===== config.mk =====
export PLATFORM = ihp-sg13g2
export DESIGN_NAME = week_5_pla_programmable
export DESIGN_NICKNAME = d
export VERILOG_FILES = /design/src/rtl/week_5_pla_pkg.sv /design/src/rtl/week_5_pla_term.sv /design/src/rtl/week_5_pla_programmable.sv
export SDC_FILE = /design/constraint.sdc
export NUM_CORES = 1
export LEC_CHECK = 0
export BUFFER_PORTS_ARGS = -buffer_cell sg13g2_buf_4
export CAP_MARGIN = 0
export CORE_UTILIZATION = 55
export CTS_CLUSTER_DIAMETER = 60
export DETAILED_ROUTE_END_ITERATION = 7
export PLACE_DENSITY_LB_ADDON = 0.15
export SETUP_SLACK_MARGIN = 0.4
export SLEW_MARGIN = 5
export SYNTH_ARGS = -nofsm -noshare
export SYNTH_HDL_FRONTEND = slang
export SYNTH_HIERARCHICAL = 1
export SYNTH_SLANG_ARGS = --single-unit

===== constraint.sdc =====
create_clock -name clk -period 1.2 [get_ports clk]
set_input_delay 0.12 -clock clk [delete_from_list [all_inputs] [get_ports clk]]
set_output_delay 0.12 -clock clk [all_outputs]
set_load 0.01 [all_outputs]

===== src/rtl/week_5_pla_pkg.sv =====
// Shared types and constants for the programmable PLA: controller states,
// AND-row literal layout and the program-port width helper.
package week_5_pla_pkg;

    typedef enum logic {
        ST_RUN   = 1'b0,
        ST_CLEAR = 1'b1
    } state_e;

    // Within an AND row, variable i owns bits 2i (true) and 2i+1 (complement).
    localparam int LIT_TRUE_OFS = 0;
    localparam int LIT_COMP_OFS = 1;

    function automatic int prog_dw(input int n_in, input int n_out);
        return (2 * n_in > n_out) ? 2 * n_in : n_out;
    endfunction

endpackage


===== src/rtl/week_5_pla_term.sv =====
// One product-term evaluator: AND of the literals selected by the row.
// An empty row, or a row asking for both polarities of a variable, yields 0.
module week_5_pla_term
    import week_5_pla_pkg::*;
#(
    parameter int N_IN = 4
) (
    input  logic [2*N_IN-1:0] i_and_row,
    input  logic [N_IN-1:0]   i_data,
    output logic              o_term
);

    logic [N_IN-1:0] w_lit_ok;

    always_comb begin
        w_lit_ok = '0;
        for (int i = 0; i < N_IN; i++) begin
            w_lit_ok[i] = (!i_and_row[2*i+LIT_TRUE_OFS] ||  i_data[i]) &&
                          (!i_and_row[2*i+LIT_COMP_OFS] || !i_data[i]);
        end
    end

    assign o_term = (|i_and_row) && (&w_lit_ok);

endmodule


===== src/rtl/week_5_pla_programmable.sv =====
// Run-time programmable PLA with a two-stage pipeline (terms, then OR plane).
// state    | meaning
// ST_RUN   | accept plane writes or input vectors
// ST_CLEAR | zero one AND/OR row pair per cycle, rows 0..N_TERMS-1
module week_5_pla_programmable
    import week_5_pla_pkg::*;
#(
    parameter  int N_IN    = 4,
    parameter  int N_TERMS = 8,
    parameter  int N_OUT   = 2,
    localparam int AW      = $clog2(N_TERMS),
    localparam int DW      = prog_dw(N_IN, N_OUT)
) (
    input  logic             clk,
    input  logic             rst_n,
    input  logic             i_prog_en,
    input  logic             i_prog_sel,
    input  logic [AW-1:0]    i_prog_addr,
    input  logic [DW-1:0]    i_prog_data,
    input  logic             i_prog_clr,
    output logic             o_prog_ready,
    input  logic             i_in_valid,
    input  logic [N_IN-1:0]  i_in_data,
    output logic             o_in_ready,
    output logic             o_out_valid,
    output logic [N_OUT-1:0] o_out_data
);

    state_e                           r_state;
    state_e                           w_state_nxt;
    logic [AW-1:0]                    r_clr_cnt;
    logic [N_TERMS-1:0][2*N_IN-1:0]   r_and_plane;
    logic [N_TERMS-1:0][N_OUT-1:0]    r_or_plane;
    logic                             r_s1_valid;
    logic [N_TERMS-1:0]               r_s1_terms;
    logic                             r_out_valid;
    logic [N_OUT-1:0]                 r_out_data;
    logic [N_TERMS-1:0]               w_terms;
    logic [N_OUT-1:0]                 w_or_out;
    logic                             w_clr_start;
    logic                             w_clr_last;
    logic                             w_addr_ok;
    logic                             w_write;
    logic                             w_accept;

    assign w_addr_ok   = ({1'b0, i_prog_addr} < (AW+1)'(N_TERMS));
    assign w_clr_last  = (r_clr_cnt == AW'(N_TERMS - 1));
    assign w_clr_start = i_prog_clr && o_prog_ready;
    // Clear wins over a simultaneous write; out-of-range writes are swallowed.
    assign w_write     = i_prog_en && o_prog_ready && !i_prog_clr && w_addr_ok;
    assign w_accept    = i_in_valid && o_in_ready;

    always_ff @(posedge clk or negedge rst_n) begin
        if (!rst_n) r_state <= ST_RUN;
        else        r_state <= w_state_nxt;
    end

    always_comb begin
        w_state_nxt = r_state;
        case (r_state)
            ST_RUN:   if (w_clr_start) w_state_nxt = ST_CLEAR;
            ST_CLEAR: if (w_clr_last)  w_state_nxt = ST_RUN;
            default:  w_state_nxt = ST_RUN;
        endcase
    end

    // Holding prog_ready low while stage 1 is busy keeps in-flight vectors on one plane.
    always_comb begin
        o_prog_ready = 1'b0;
        o_in_ready   = 1'b0;
        if (r_state == ST_RUN) begin
            o_prog_ready = !r_s1_valid;
            o_in_ready   = !i_prog_en && !i_prog_clr;
        end
    end

    always_ff @(posedge clk or negedge rst_n) begin
        if (!rst_n) begin
            r_clr_cnt   <= '0;
            r_and_plane <= '0;
            r_or_plane  <= '0;
        end else if (r_state == ST_CLEAR) begin
            r_and_plane[r_clr_cnt] <= '0;
            r_or_plane[r_clr_cnt]  <= '0;
            r_clr_cnt              <= r_clr_cnt + 1'b1;
        end else begin
            r_clr_cnt <= '0;
            if (w_write) begin
                if (i_prog_sel) r_or_plane[i_prog_addr]  <= i_prog_data[N_OUT-1:0];
                else            r_and_plane[i_prog_addr] <= i_prog_data[2*N_IN-1:0];
            end
        end
    end

    for (genvar j = 0; j < N_TERMS; j++) begin : g_term
        week_5_pla_term #(.N_IN(N_IN)) u_term (
            .i_and_row (r_and_plane[j]),
            .i_data    (i_in_data),
            .o_term    (w_terms[j])
        );
    end

    always_comb begin
        w_or_out = '0;
        for (int k = 0; k < N_OUT; k++) begin
            for (int j = 0; j < N_TERMS; j++) begin
                if (r_s1_terms[j] && r_or_plane[j][k]) w_or_out[k] = 1'b1;
            end
        end
    end

    always_ff @(posedge clk or negedge rst_n) begin
        if (!rst_n) begin
            r_s1_valid  <= 1'b0;
            r_s1_terms  <= '0;
            r_out_valid <= 1'b0;
            r_out_data  <= '0;
        end else begin
            r_s1_valid  <= w_accept;
            if (w_accept) r_s1_terms <= w_terms;
            r_out_valid <= r_s1_valid;
            if (r_s1_valid) r_out_data <= w_or_out;
        end
    end

    assign o_out_valid = r_out_valid;
    assign o_out_data  = r_out_data;

endmodule


==> qor.log, run 1 <==
INFO  hold_path      worst_hold_path_type=in2async
INFO  layout         design_area=12700um^2
INFO  sta            finalSetupViolCount=0
INFO  synth          synth_compound_gate_area_share=9.60%
INFO  synth          syn_nets=648
INFO  route          post-route-drc-count=0
INFO  setup_path     startpoint_type=register
INFO  synth          netlist.area_leader.share=44.0%
INFO  floorplanning  die-area=30400um^2
INFO  power_and_ir_drop power_per_cell_area=1210nW/um^2
INFO  setup_path     critical_path.cell_chain=nor2b_2, buf_1, a21oi_2, buf_8, buf_1, o21ai_1, nand3_1
INFO  sta            worst_margin_slew=268ps
INFO  layout         layout-drive-gt1-share=20.8%
INFO  setup_path     cp_slowest_cell=sg13g2_dfrbpq_2
INFO  floorplanning  io_pins=26
INFO  cts            cts_buffer_depth=2
INFO  cts            clk_latency=300ps
INFO  global_route   antenna_found_initial=0
INFO  outcome        violations_in_the_final_reports=max-fanout violations
INFO  global_route   grt_util_all_layers=10.5%
INFO  synth          ys_top_cells_by_area=sg13g2_dfrbpq_1 (44%), sg13g2_nand3_1 (21%), sg13g2_mux2_1 (7.1%)
INFO  setup_path     cp-startpoint=r_s1_valid
INFO  route          routed_wirelength=23700um
INFO  setup_path     worst_r2r_endpoint=r_or_plane[1]
INFO  sta            achievable-frequency=1050MHz
INFO  route          detail-route-antenna-nets=0
INFO  synth          syn_area=10700um^2
INFO  floorplanning  placement_rows=36
INFO  setup_path     worstSetupPathType=reg2reg
INFO  synth          gate_count_of_the_mapped_netlist=627
INFO  cts            cts_tree=done
INFO  route          avgRoutedWirePerCell=31.2um
INFO  floorplanning  fp.dieH=174um
INFO  floorplanning  tapCellCount=0
INFO  placed_design  port_buffers=25
INFO  setup_path     cp-endpoint=r_or_plane[1]
INFO  sta            fin_worst_skew=15.9ps
INFO  setup_path     crit_path_max_fanout=8
INFO  sta            final_number_of_hold_violating_endpoints=0
INFO  sta            timing.max_slew.rel_slack=89.3%
INFO  layout         area_growth=19.2%
INFO  global_route   via_count_of_the_first_global_routing_pass=5349
INFO  synth          synth_simple_gate_area_share=26.7%
INFO  layout         multi_input_area=4770um^2
INFO  synth          combinational_family_with_the_most_area_after_synthesis=simple AND/OR/NAND/NOR gates
INFO  global_route   grt_pass1_wl=36700um
INFO  floorplanning  core_region_area=18900um^2
INFO  synth          dominantRegCellSynth=sg13g2_dfrbpq_1
INFO  setup_path     critical_path_buf_inv_count=3
INFO  floorplanning  die_width=174um
INFO  run            max_cap_violations=0
INFO  placed_design  detailed_place_hpwl=16100um
INFO  route          vias=5496
INFO  power_and_ir_drop worst_ir_drop_vdd=18.8mV
INFO  setup_path     critical_path.reg2reg.startpoint=r_s1_valid
INFO  power_and_ir_drop p_leak=499nW
INFO  setup_path     timing.critical_path.to_type=register
INFO  synth          syn_area_per_cell=17.0um^2
INFO  sta            slew_viols_final=0
INFO  setup_path     reg2reg_depth=7
INFO  layout         diodes=0
INFO  cts            clk_pin_slew=30ps
INFO  sta            rsz0062_at_grt=yes
INFO  placed_design  placed_cell_areas=10600um^2
INFO  cts            htree_num_levels=4
INFO  layout         seq_area=4720um^2
INFO  cts            cts_hold_buf=0
INFO  setup_path     path_common_cell=sg13g2_buf_1
INFO  route          length_of_the_first_detailed_routing_pass_in_iterations=4
INFO  synth          yosysMostFrequentCell=sg13g2_nand3_1
INFO  sta            fanout_violations=1
INFO  synth          synthDominantAreaCellType=sg13g2_dfrbpq_1
INFO  sta            layout_worst_path_cycle_share=79.1%
INFO  global_route   maximum_number_of_pins_on_one_net_before_global_route_repair=17
INFO  synth          ys_top_cells_by_count=sg13g2_nand3_1 (242), sg13g2_dfrbpq_1 (96), sg13g2_o21ai_1 (80), sg13g2_mux2_1 (42), sg13g2_buf_8 (22)
INFO  cts            cts_inserted_buffers=17
INFO  route          initialDrtViolationCount=432
INFO  setup_path     cpLargestDelayFamily=buffers and inverters
INFO  sta            fin_tns_setup=0ps
INFO  synth          synthMuxAreaShare=7.14%
INFO  setup_path     timing.critical_path.slowest_cell_delay=190ps
INFO  synth          synth_xor_xnor_area_share=0.136%
INFO  floorplanning  start_util=56.6%
INFO  synth          number_of_synthesized_register_bits=96
INFO  route          drt-vias-per-instance=7.25
INFO  cts            clock-sinks=96
INFO  setup_path     reg2reg_slack=250ps
INFO  placed_design  routabilityCongestion=0.475
INFO  synth          yosysSeqAreaShare=44.0%
INFO  synth          synth.lib_cells_used.distinct=28
INFO  layout         num-fill-cells=875
INFO  cts            clk_root_buffer_cell=sg13g2_buf_8
INFO  setup_path     timing.critical_path.depth=7
INFO  synth          yosysWarnings=11
INFO  setup_path     critPathArrivalTime=1110ps
INFO  sta            final.min_clock_period=949ps
INFO  outcome        status=finished, violations left
INFO  setup_path     cp_data_required_time=1370ps
INFO  layout         final_net_count=766
INFO  global_route   global_route.overflow_total=0
sequential cells by signal, indices dropped and copies added (netlist names):
name	cells
r_s1_terms	8
r_clr_cnt	3
r_s1_valid	1
r_and_plane	64
o_out_data	2
r_state	1
o_out_valid	1
r_or_plane	16
worst register-to-register path: stages (launching register included):
cell	delay (ps)
sg13g2_dfrbpq_2	190
sg13g2_nor2b_2	90
sg13g2_buf_1	110
sg13g2_a21oi_2	100
sg13g2_buf_8	110
sg13g2_buf_1	70
sg13g2_o21ai_1	90
sg13g2_nand3_1	70
area by class of cell:
type                            instances  share of cell area, %
Multi-Input combinational cell        459                   37.5
Clock buffer                           32                   6.74
Inverter                                5                  0.328
Timing Repair Buffer                  166                   18.4
Sequential cell                        96                   37.1
through the flow:
step	instances	power (mW)	setup slack, ps	utilization [%]	hold slack (ps)
2_1_floorplan	627	10.1	377	-	217
3_3_place_gp	684	10.4	69.5	56.2	241
3_5_place_dp	684	10.6	37.3	56.2	244
4_1_cts	739	14.9	270	65.4	26.0
5_1_grt	758	16.1	198	67.4	19.4
6_report	758	15.5	251	67.4	39.8
layer usage:
metal   wire length [um]  up-vias  part of all wire [%]  global-route usage [%]
Metal4              1560        2                   6.6                   0.552
Metal3             10100      275                    43                    16.1
Metal1                 -     2637                     -                       -
Metal5                11        -                 0.046                       0
Metal2             12000     2582                    51                    26.8
power by group:
group          switching, mW  internal [mW]  total, mW
combinational           2.65           2.81       5.46
clock                   1.01           2.14       3.15
sequential             0.778           6.07       6.85
total                   4.44           11.0       15.5
worst min-delay path by stage:
stage	start	end	slack, ps	cells after the start
after floorplan	rst_n	o_out_data[0]	220	0
after global placement	r_s1_valid	o_out_valid	240	0
after detailed placement	r_s1_valid	o_out_valid	240	0
after CTS	rst_n	r_and_plane[43]	30	1
after global routing	rst_n	r_and_plane[43]	20	1
final	rst_n	r_and_plane[43]	40	1
kinds of logic (layout without fill, tap and decap cells):
kind of cell	after synthesis	count (layout)
buffers and inverters	72	203
AO/OA/AOI/OAI	109	109
AND/OR/NAND/NOR	307	307
XOR/XNOR	1	1
flip-flops	96	96
multiplexers	42	42
layout by cell type (no fill, tap or decap), types with 2 or more instances in the layout:
master and n:
sg13g2_a21o_1 2, sg13g2_o21ai_1 80, sg13g2_nand3_1 242, sg13g2_dfrbpq_1 89, sg13g2_buf_4 34, sg13g2_or4_1 8, sg13g2_and2_1 4, sg13g2_buf_8 41
sg13g2_inv_1 3, sg13g2_mux2_1 42, sg13g2_a22oi_1 8, sg13g2_nor2b_2 9, sg13g2_nor3_1 2, sg13g2_nor2_1 5, sg13g2_a21oi_1 4, sg13g2_buf_1 80
sg13g2_nand2_1 5, sg13g2_buf_16 21, sg13g2_buf_2 22, sg13g2_a21oi_2 14, sg13g2_nor2_2 4, sg13g2_dfrbpq_2 7, sg13g2_nand4_1 2, sg13g2_and3_1 2
sg13g2_nor4_1 16, sg13g2_nor2b_1 4
what timing repair did:
item                                    in CTS  in global routing
resized for setup                          132                 28
setup buffers                               23                 19
endpoints found under the setup margin      91                 92
pin swaps                                   41                 57
(Power assumes the default switching activity.)
==> run 2: changes to the inputs <==
Clock period 1.2 ns to 0.85 ns, I/O delays scaled along.
==> qor.log, run 2 (same netlist as run 1, synthesis figures left out) <==
INFO  layout         area_growth=26.0% [was 19.2%]
INFO  power_and_ir_drop total_power=22.3mW [was 15.5 mW]
INFO  floorplanning  fp.dieH=174um [unchanged]
INFO  setup_path     cpLargestDelayFamily=buffers and inverters [unchanged]
INFO  global_route   global_route.overflow_total=0 [unchanged]
INFO  layout         multi_input_area=4740um^2 [was 4770 um^2]
INFO  layout         diodes=0 [unchanged]
INFO  setup_path     path_common_cell=sg13g2_buf_4 [was sg13g2_buf_1]
INFO  route          avgRoutedWirePerCell=29.6um [was 31.2 um]
INFO  route          metal4RoutedLength=2240um [was 1560 um]
INFO  route          route.layer.metal2.wl=11700um [was 12000 um]
INFO  floorplanning  start_util=56.6% [unchanged]
INFO  hold_path      worst_hold_path_type=in2reg [was in2async]
INFO  outcome        violations_in_the_final_reports=max-fanout violations, negative setup slack [was max-fanout violations]
INFO  placed_design  detailed_place_hpwl=17600um [was 16100 um]
INFO  hold_path      hold_path_end=r_s1_valid
INFO  cts            clk_latency=300ps [about the same]
INFO  layout         num-fill-cells=826 [was 875]
INFO  setup_path     crit_path_max_fanout=8 [unchanged]
INFO  setup_path     worst_r2r_endpoint=r_and_plane[28] [was r_or_plane[1]]
INFO  setup_path     critPathArrivalTime=1150ps [was 1110 ps]
INFO  sta            fin_worst_skew=3.99ps [was 15.9 ps]
INFO  route          routed_wirelength=24600um [was 23700 um]
INFO  cts            clk_root_buffer_cell=sg13g2_buf_8 [unchanged]
INFO  global_route   via_count_of_the_first_global_routing_pass=5557 [was 5349]
INFO  sta            setup_ws=-124ps [was 251 ps]
INFO  cts            cts_buffer_depth=2 [unchanged]
INFO  sta            final.min_clock_period=974ps [was 949 ps]
INFO  layout         max_reg_flops=64 [unchanged]
INFO  setup_path     reg2reg_slack=-120ps [was 250 ps]
INFO  route          drt-vias-per-instance=6.94 [was 7.25]
INFO  cts            clock-sinks=96 [unchanged]
INFO  layout         final_net_count=838 [was 766]
INFO  layout         layout-drive-gt1-share=21.9% [was 20.8%]
INFO  route          detail-route-antenna-nets=0 [unchanged]
INFO  hold_path      worstHoldStart=i_in_valid
INFO  setup_path     cp_slowest_cell=sg13g2_dfrbpq_2 [unchanged]
INFO  sta            slew_viols_final=0 [unchanged]
INFO  sta            timing.max_slew.rel_slack=90.7% [was 89.3%]
INFO  hold_path      hold_depth=4
INFO  global_route   antenna_found_initial=0 [unchanged]
INFO  setup_path     critical_path.reg2reg.startpoint=r_state [was r_s1_valid]
INFO  layout         most_common_library_cell_in_the_layout_ignoring_fill_and_taps=sg13g2_nand3_1 [unchanged]
INFO  setup_path     cp_data_required_time=1030ps [was 1370 ps]
INFO  sta            finalSetupViolCount=91 [was 0]
INFO  setup_path     critical_path.cell_chain=buf_8, a21oi_2, buf_4, buf_4, o21ai_1, nand3_1 [was nor2b_2, buf_1, a21oi_2, buf_8, buf_1, o21ai_1, nand3_1]
INFO  setup_path     timing.critical_path.slowest_cell_delay=190ps [about the same]
INFO  outcome        status=finished, violations left [unchanged]
INFO  global_route   grt_pass1_wl=38600um [was 36700 um]
INFO  sta            layout_worst_path_cycle_share=115% [was 79.1%]
INFO  sta            rsz0062_at_grt=yes [unchanged]
INFO  global_route   grt_util_all_layers=11.1% [was 10.5%]
INFO  floorplanning  die-area=30400um^2 [unchanged]
INFO  floorplanning  core_region_area=18900um^2 [unchanged]
INFO  layout         most-common-layout-cells=sg13g2_nand3_1 (242), sg13g2_buf_1 (134), sg13g2_o21ai_1 (80) [was sg13g2_nand3_1 (242), sg13g2_dfrbpq_1 (89), sg13g2_o21ai_1 (80), sg13g2_buf_1 (80), sg13g2_mux2_1 (42)]
INFO  floorplanning  tapCellCount=0 [unchanged]
INFO  floorplanning  io_pins=26 [unchanged]
INFO  setup_path     critical_path_buf_inv_count=3 [unchanged]
INFO  placed_design  detailedPlace.worstSlack=-174ps [was 37.3 ps]
INFO  setup_path     timing.critical_path.to_type=register [unchanged]
INFO  sta            final_number_of_hold_violating_endpoints=0 [unchanged]
INFO  cts            clk_pin_slew=30ps [about the same]
INFO  route          length_of_the_first_detailed_routing_pass_in_iterations=4 [unchanged]
INFO  floorplanning  die_width=174um [unchanged]
INFO  cts            cts_inserted_buffers=17 [unchanged]
INFO  cts            cts_tree=done [unchanged]
INFO  sta            fanout_violations=1 [unchanged]
INFO  route          route.metal3.wl=10600um [was 10100 um]
INFO  power_and_ir_drop p_leak=467nW [was 499 nW]
INFO  placed_design  routabilityCongestion=0.497 [was 0.475]
INFO  run            max_cap_violations=0 [unchanged]
INFO  sta            worst_margin_slew=234ps [was 268 ps]
INFO  sta            achievable-frequency=1030MHz [was 1050 MHz]
INFO  setup_path     reg2reg_depth=6 [was 7]
INFO  layout         reg_top3=r_and_plane (64), r_or_plane (16), r_s1_terms (8) [unchanged]
INFO  setup_path     startpoint_type=register [unchanged]
INFO  placed_design  port_buffers=25 [unchanged]
INFO  cts            htree_num_levels=4 [unchanged]
INFO  route          post-route-drc-count=0 [unchanged]
INFO  floorplanning  placement_rows=36 [unchanged]
INFO  route          vias=5758 [was 5496]
INFO  power_and_ir_drop worst_ir_drop_vdd=25.0mV [was 18.8 mV]
INFO  layout         seq_area=4740um^2 [was 4720 um^2]
INFO  global_route   maximum_number_of_pins_on_one_net_before_global_route_repair=17 [unchanged]
INFO  power_and_ir_drop power_per_cell_area=1660nW/um^2 [was 1210 nW/um^2]
INFO  setup_path     worstSetupPathType=reg2reg [unchanged]
INFO  layout         registers.top_by_ff_count=r_and_plane [unchanged]
INFO  route          initialDrtViolationCount=371 [was 432]
-- run 2: cell types whose count changed in the layout (fill, tap and decap cells not counted), sizes merged --
cell / previous run / this run
buf: 198 / 270
-- run 2: area by class of cell --
class	instances	area share (%)
sequential	96	35.2
timing repair buffer	238	22.7
inverter	5	0.445
multi-input combinational	459	35.2
clock buffer	32	6.38
-- run 2: power breakdown --
group	switching (mW)	internal, mW
Clock	1.41	3.01
Combinational	4.11	4.30
Sequential	0.862	8.61
Total	6.38	15.9
-- run 2: how the worst max path moves through the flow --
stage                from  cells past startpoint              end
6_report          r_state                      6  r_and_plane[28]
5_1_grt        r_s1_valid                      7  r_and_plane[14]
4_1_cts        r_s1_valid                      7   r_and_plane[9]
3_5_place_dp      r_state                      7  r_and_plane[53]
3_3_place_gp      r_state                      7  r_and_plane[55]
2_1_floorplan  r_s1_valid                      6  r_and_plane[32]
-- run 2: metal layers --
layer	track usage (%)	share of wire, %
Metal2	28.2	48
Metal3	16.7	43
Metal4	1.13	9.1
Metal5	0	0.24
-- run 2: what timing repair did --
action,4_1_cts,5_1_grt
pin swaps,19,21
setup buffers,15,11
endpoints found under the setup margin,114,104
gates resized for setup,50,19
hold endpoints to repair,1,0
-- run 2: worst min-delay path: stages --
cell,delay (ps)
sg13g2_buf_4,60
sg13g2_nand2_2,50
sg13g2_buf_1,80
sg13g2_inv_2,20
-- run 2: through the flow --
step                      area [um^2]  cells  setup TNS (ps)  utilization, %  hold slack (ps)
after floorplan                 10900    627               0               -              182
after global placement          11900    771           -5480            63.3              248
after detailed placement        12000    772           -7790            63.3              253
after CTS                       13200    819           -5940            70.0            -9.66
after global routing            13500    830          -11970            71.3             1.78
final                           13500    830           -6790            71.3             21.1
==> run 3: changes to the inputs <==
Settings changed: BUFFER_PORTS_ARGS -buffer_cell sg13g2_buf_4 to not set, DONT_BUFFER_PORTS set to 1.
==> qor.log, run 3 (same netlist as run 1, synthesis figures left out) <==
INFO  placed_design  dp.cells=714 [was 772]
INFO  layout         layout-drive-gt1-share=21.8% [was 21.9%]
INFO  power_and_ir_drop p_leak=482nW [was 467 nW]
INFO  layout         area_growth=26.0% [about the same]
INFO  hold_path      worst_hold_path_type=in2async [was in2reg]
INFO  sta            final.min_clock_period=1030ps [was 974 ps]
INFO  setup_path     startpoint_type=register [unchanged]
INFO  route          initialDrtViolationCount=393 [was 371]
INFO  layout         design_area=13500um^2 [about the same]
INFO  run            max_cap_violations=0 [unchanged]
INFO  layout         final-instance-count-excl-fill=769 [was 830]
INFO  cts            clock-sinks=96 [unchanged]
INFO  sta            achievable-frequency=974MHz [was 1030 MHz]
INFO  setup_path     timing.critical_path.slowest_cell_delay=190ps [about the same]
INFO  floorplanning  tapCellCount=0 [unchanged]
INFO  global_route   maximum_number_of_pins_on_one_net_before_global_route_repair=97 [was 17]
INFO  sta            fin_worst_skew=23.8ps [was 3.99 ps]
INFO  setup_path     cp_data_required_time=1020ps [was 1030 ps]
INFO  floorplanning  core_region_area=18900um^2 [unchanged]
INFO  sta            fin_hold_ws=-98.8ps [was 21.1 ps]
INFO  floorplanning  placement_rows=36 [unchanged]
INFO  placed_design  placed_cell_areas=11500um^2 [was 12000 um^2]
INFO  global_route   global_route.overflow_total=0 [unchanged]
INFO  sta            rsz0062_at_grt=yes [unchanged]
INFO  floorplanning  die-area=30400um^2 [unchanged]
INFO  sta            final_number_of_hold_violating_endpoints=96 [was 0]
INFO  power_and_ir_drop power_per_cell_area=1750nW/um^2 [was 1660 nW/um^2]
INFO  layout         most-common-layout-cells=sg13g2_nand3_1 (242), sg13g2_buf_1 (90), sg13g2_o21ai_1 (80) [was sg13g2_nand3_1 (242), sg13g2_buf_1 (134), sg13g2_o21ai_1 (80)]
INFO  layout         diodes=0 [unchanged]
INFO  layout         registers.top_by_ff_count=r_and_plane [unchanged]
INFO  setup_path     worstSetupPathType=reg2reg [unchanged]
INFO  sta            fanout_violations=1 [unchanged]
INFO  cts            clk_pin_slew=30ps [about the same]
INFO  route          vias=5625 [was 5758]
INFO  floorplanning  fp.dieH=174um [unchanged]
INFO  global_route   antenna_found_initial=0 [unchanged]
INFO  route          post-route-drc-count=0 [unchanged]
INFO  floorplanning  io_pins=26 [unchanged]
INFO  cts            cts_inserted_buffers=17 [unchanged]
INFO  setup_path     cpLargestDelayFamily=buffers and inverters [unchanged]
INFO  cts            cts_buffer_depth=2 [unchanged]
INFO  global_route   grt_util_all_layers=11.1% [about the same]
INFO  placed_design  routabilityCongestion=0.485 [was 0.497]
INFO  setup_path     crit_path_max_fanout=8 [unchanged]
INFO  sta            slew_viols_final=0 [unchanged]
INFO  cts            cts_hold_buf=1
INFO  power_and_ir_drop worst_ir_drop_vdd=54.9mV [was 25.0 mV]
INFO  route          length_of_the_first_detailed_routing_pass_in_iterations=4 [unchanged]
INFO  setup_path     critical_path_buf_inv_count=4 [was 3]
INFO  cts            clk_latency=310ps [was 300 ps]
INFO  setup_path     critPathArrivalTime=1200ps [was 1150 ps]
INFO  route          avgRoutedWirePerCell=32.9um [was 29.6 um]
INFO  cts            cts_tree=done [unchanged]
INFO  global_route   grt_pass1_wl=38700um [was 38600 um]
INFO  route          drt-vias-per-instance=7.31 [was 6.94]
INFO  cts            htree_num_levels=4 [unchanged]
INFO  setup_path     cp_slowest_cell=sg13g2_dfrbpq_2 [unchanged]
INFO  cts            clk_root_buffer_cell=sg13g2_buf_8 [unchanged]
INFO  sta            fin_tns_setup=-10930ps [was -6790 ps]
INFO  route          detail-route-antenna-nets=0 [unchanged]
INFO  setup_path     path_common_cell=sg13g2_buf_8 [was sg13g2_buf_4]
INFO  layout         finish.utilization=71.3% [about the same]
INFO  sta            setup_ws=-177ps [was -124 ps]
INFO  global_route   via_count_of_the_first_global_routing_pass=5432 [was 5557]
INFO  power_and_ir_drop total_power=23.6mW [was 22.3 mW]
INFO  placed_design  detailed_place_hpwl=16000um [was 17600 um]
INFO  outcome        violations_in_the_final_reports=negative hold slack, max-fanout violations, negative setup slack [was max-fanout violations, negative setup slack]
INFO  setup_path     timing.critical_path.to_type=register [unchanged]
INFO  setup_path     critical_path.cell_chain=buf_8, buf_1, a21o_1, buf_8, buf_8, nand3_1, nand3_1 [was buf_8, a21oi_2, buf_4, buf_4, o21ai_1, nand3_1]
INFO  floorplanning  start_util=56.6% [unchanged]
INFO  sta            worst_margin_slew=210ps [was 234 ps]
INFO  sta            finalSetupViolCount=91 [unchanged]
INFO  layout         most_common_library_cell_in_the_layout_ignoring_fill_and_taps=sg13g2_nand3_1 [unchanged]
INFO  layout         max_reg_flops=64 [unchanged]
INFO  layout         final_net_count=779 [was 838]
INFO  floorplanning  die_width=174um [unchanged]
INFO  layout         reg_top3=r_and_plane (64), r_or_plane (16), r_s1_terms (8) [unchanged]
INFO  sta            timing.max_slew.rel_slack=91.6% [was 90.7%]
INFO  placed_design  port_buffers=0 [was 25]
INFO  route          routed_wirelength=25300um [was 24600 um]
INFO  sta            layout_worst_path_cycle_share=121% [was 115%]
INFO  outcome        status=finished, violations left [unchanged]
-- run 3: cell count changes in the layout (fill, tap and decap cells not counted), sizes merged --
cell / previous run / this run
buf: 270 / 208
dlygate4sd3: 0 / 1
-- run 3: cell type report --
class	instances	area, um^2
sequential	96	4740
inverter	5	59.9
multi-input combinational	459	4760
fill	804	5420
timing repair buffer	179	3060
clock buffer	30	844
-- run 3: what timing repair did --
action                                 in CTS  in global routing
endpoints found under the hold margin      98                 39
setup endpoints to repair                 100                101
pin swaps                                  93                 47
setup buffers                              17                  7
gates cloned                                0                  0
resized for setup                          72                 29
-- run 3: power by group --
part	switching, mW	internal, mW
Clock	1.49	2.99
Combinational	4.30	5.38
Sequential	0.854	8.60
-- run 3: path summary, 6_finish.rpt --
kind                           startpoint               to  slack [ps]  cells after the start
max in group asynchronous           rst_n  r_and_plane[52]         890                      0
min                                 rst_n  r_and_plane[36]        -100                      0
min reg2reg                    r_s1_valid      o_out_valid         330                      1
max                               r_state  r_and_plane[62]        -180                      7
min in group clk           i_prog_addr[2]   r_or_plane[13]          30                      3
max reg2reg                       r_state  r_and_plane[62]        -180                      7
-- run 3: per-layer routing --
| layer | part of all wire, % | track usage (%) | routed length (um) |
|---|---|---|---|
| Metal5 | 0.12 | 0 | 31 |
| Metal4 | 6.3 | 0.492 | 1590 |
| Metal3 | 43 | 16.6 | 10900 |
| Metal2 | 50 | 29.0 | 12800 |
-- run 3: metrics by stage --
step	hold WS (ps)	setup WS (ps)
global placement	220	-37.2
finish	-98.8	-177
floorplan	182	28.3
CTS	-66.3	-136
global route	-91.4	-221
detailed placement	214	-72.7
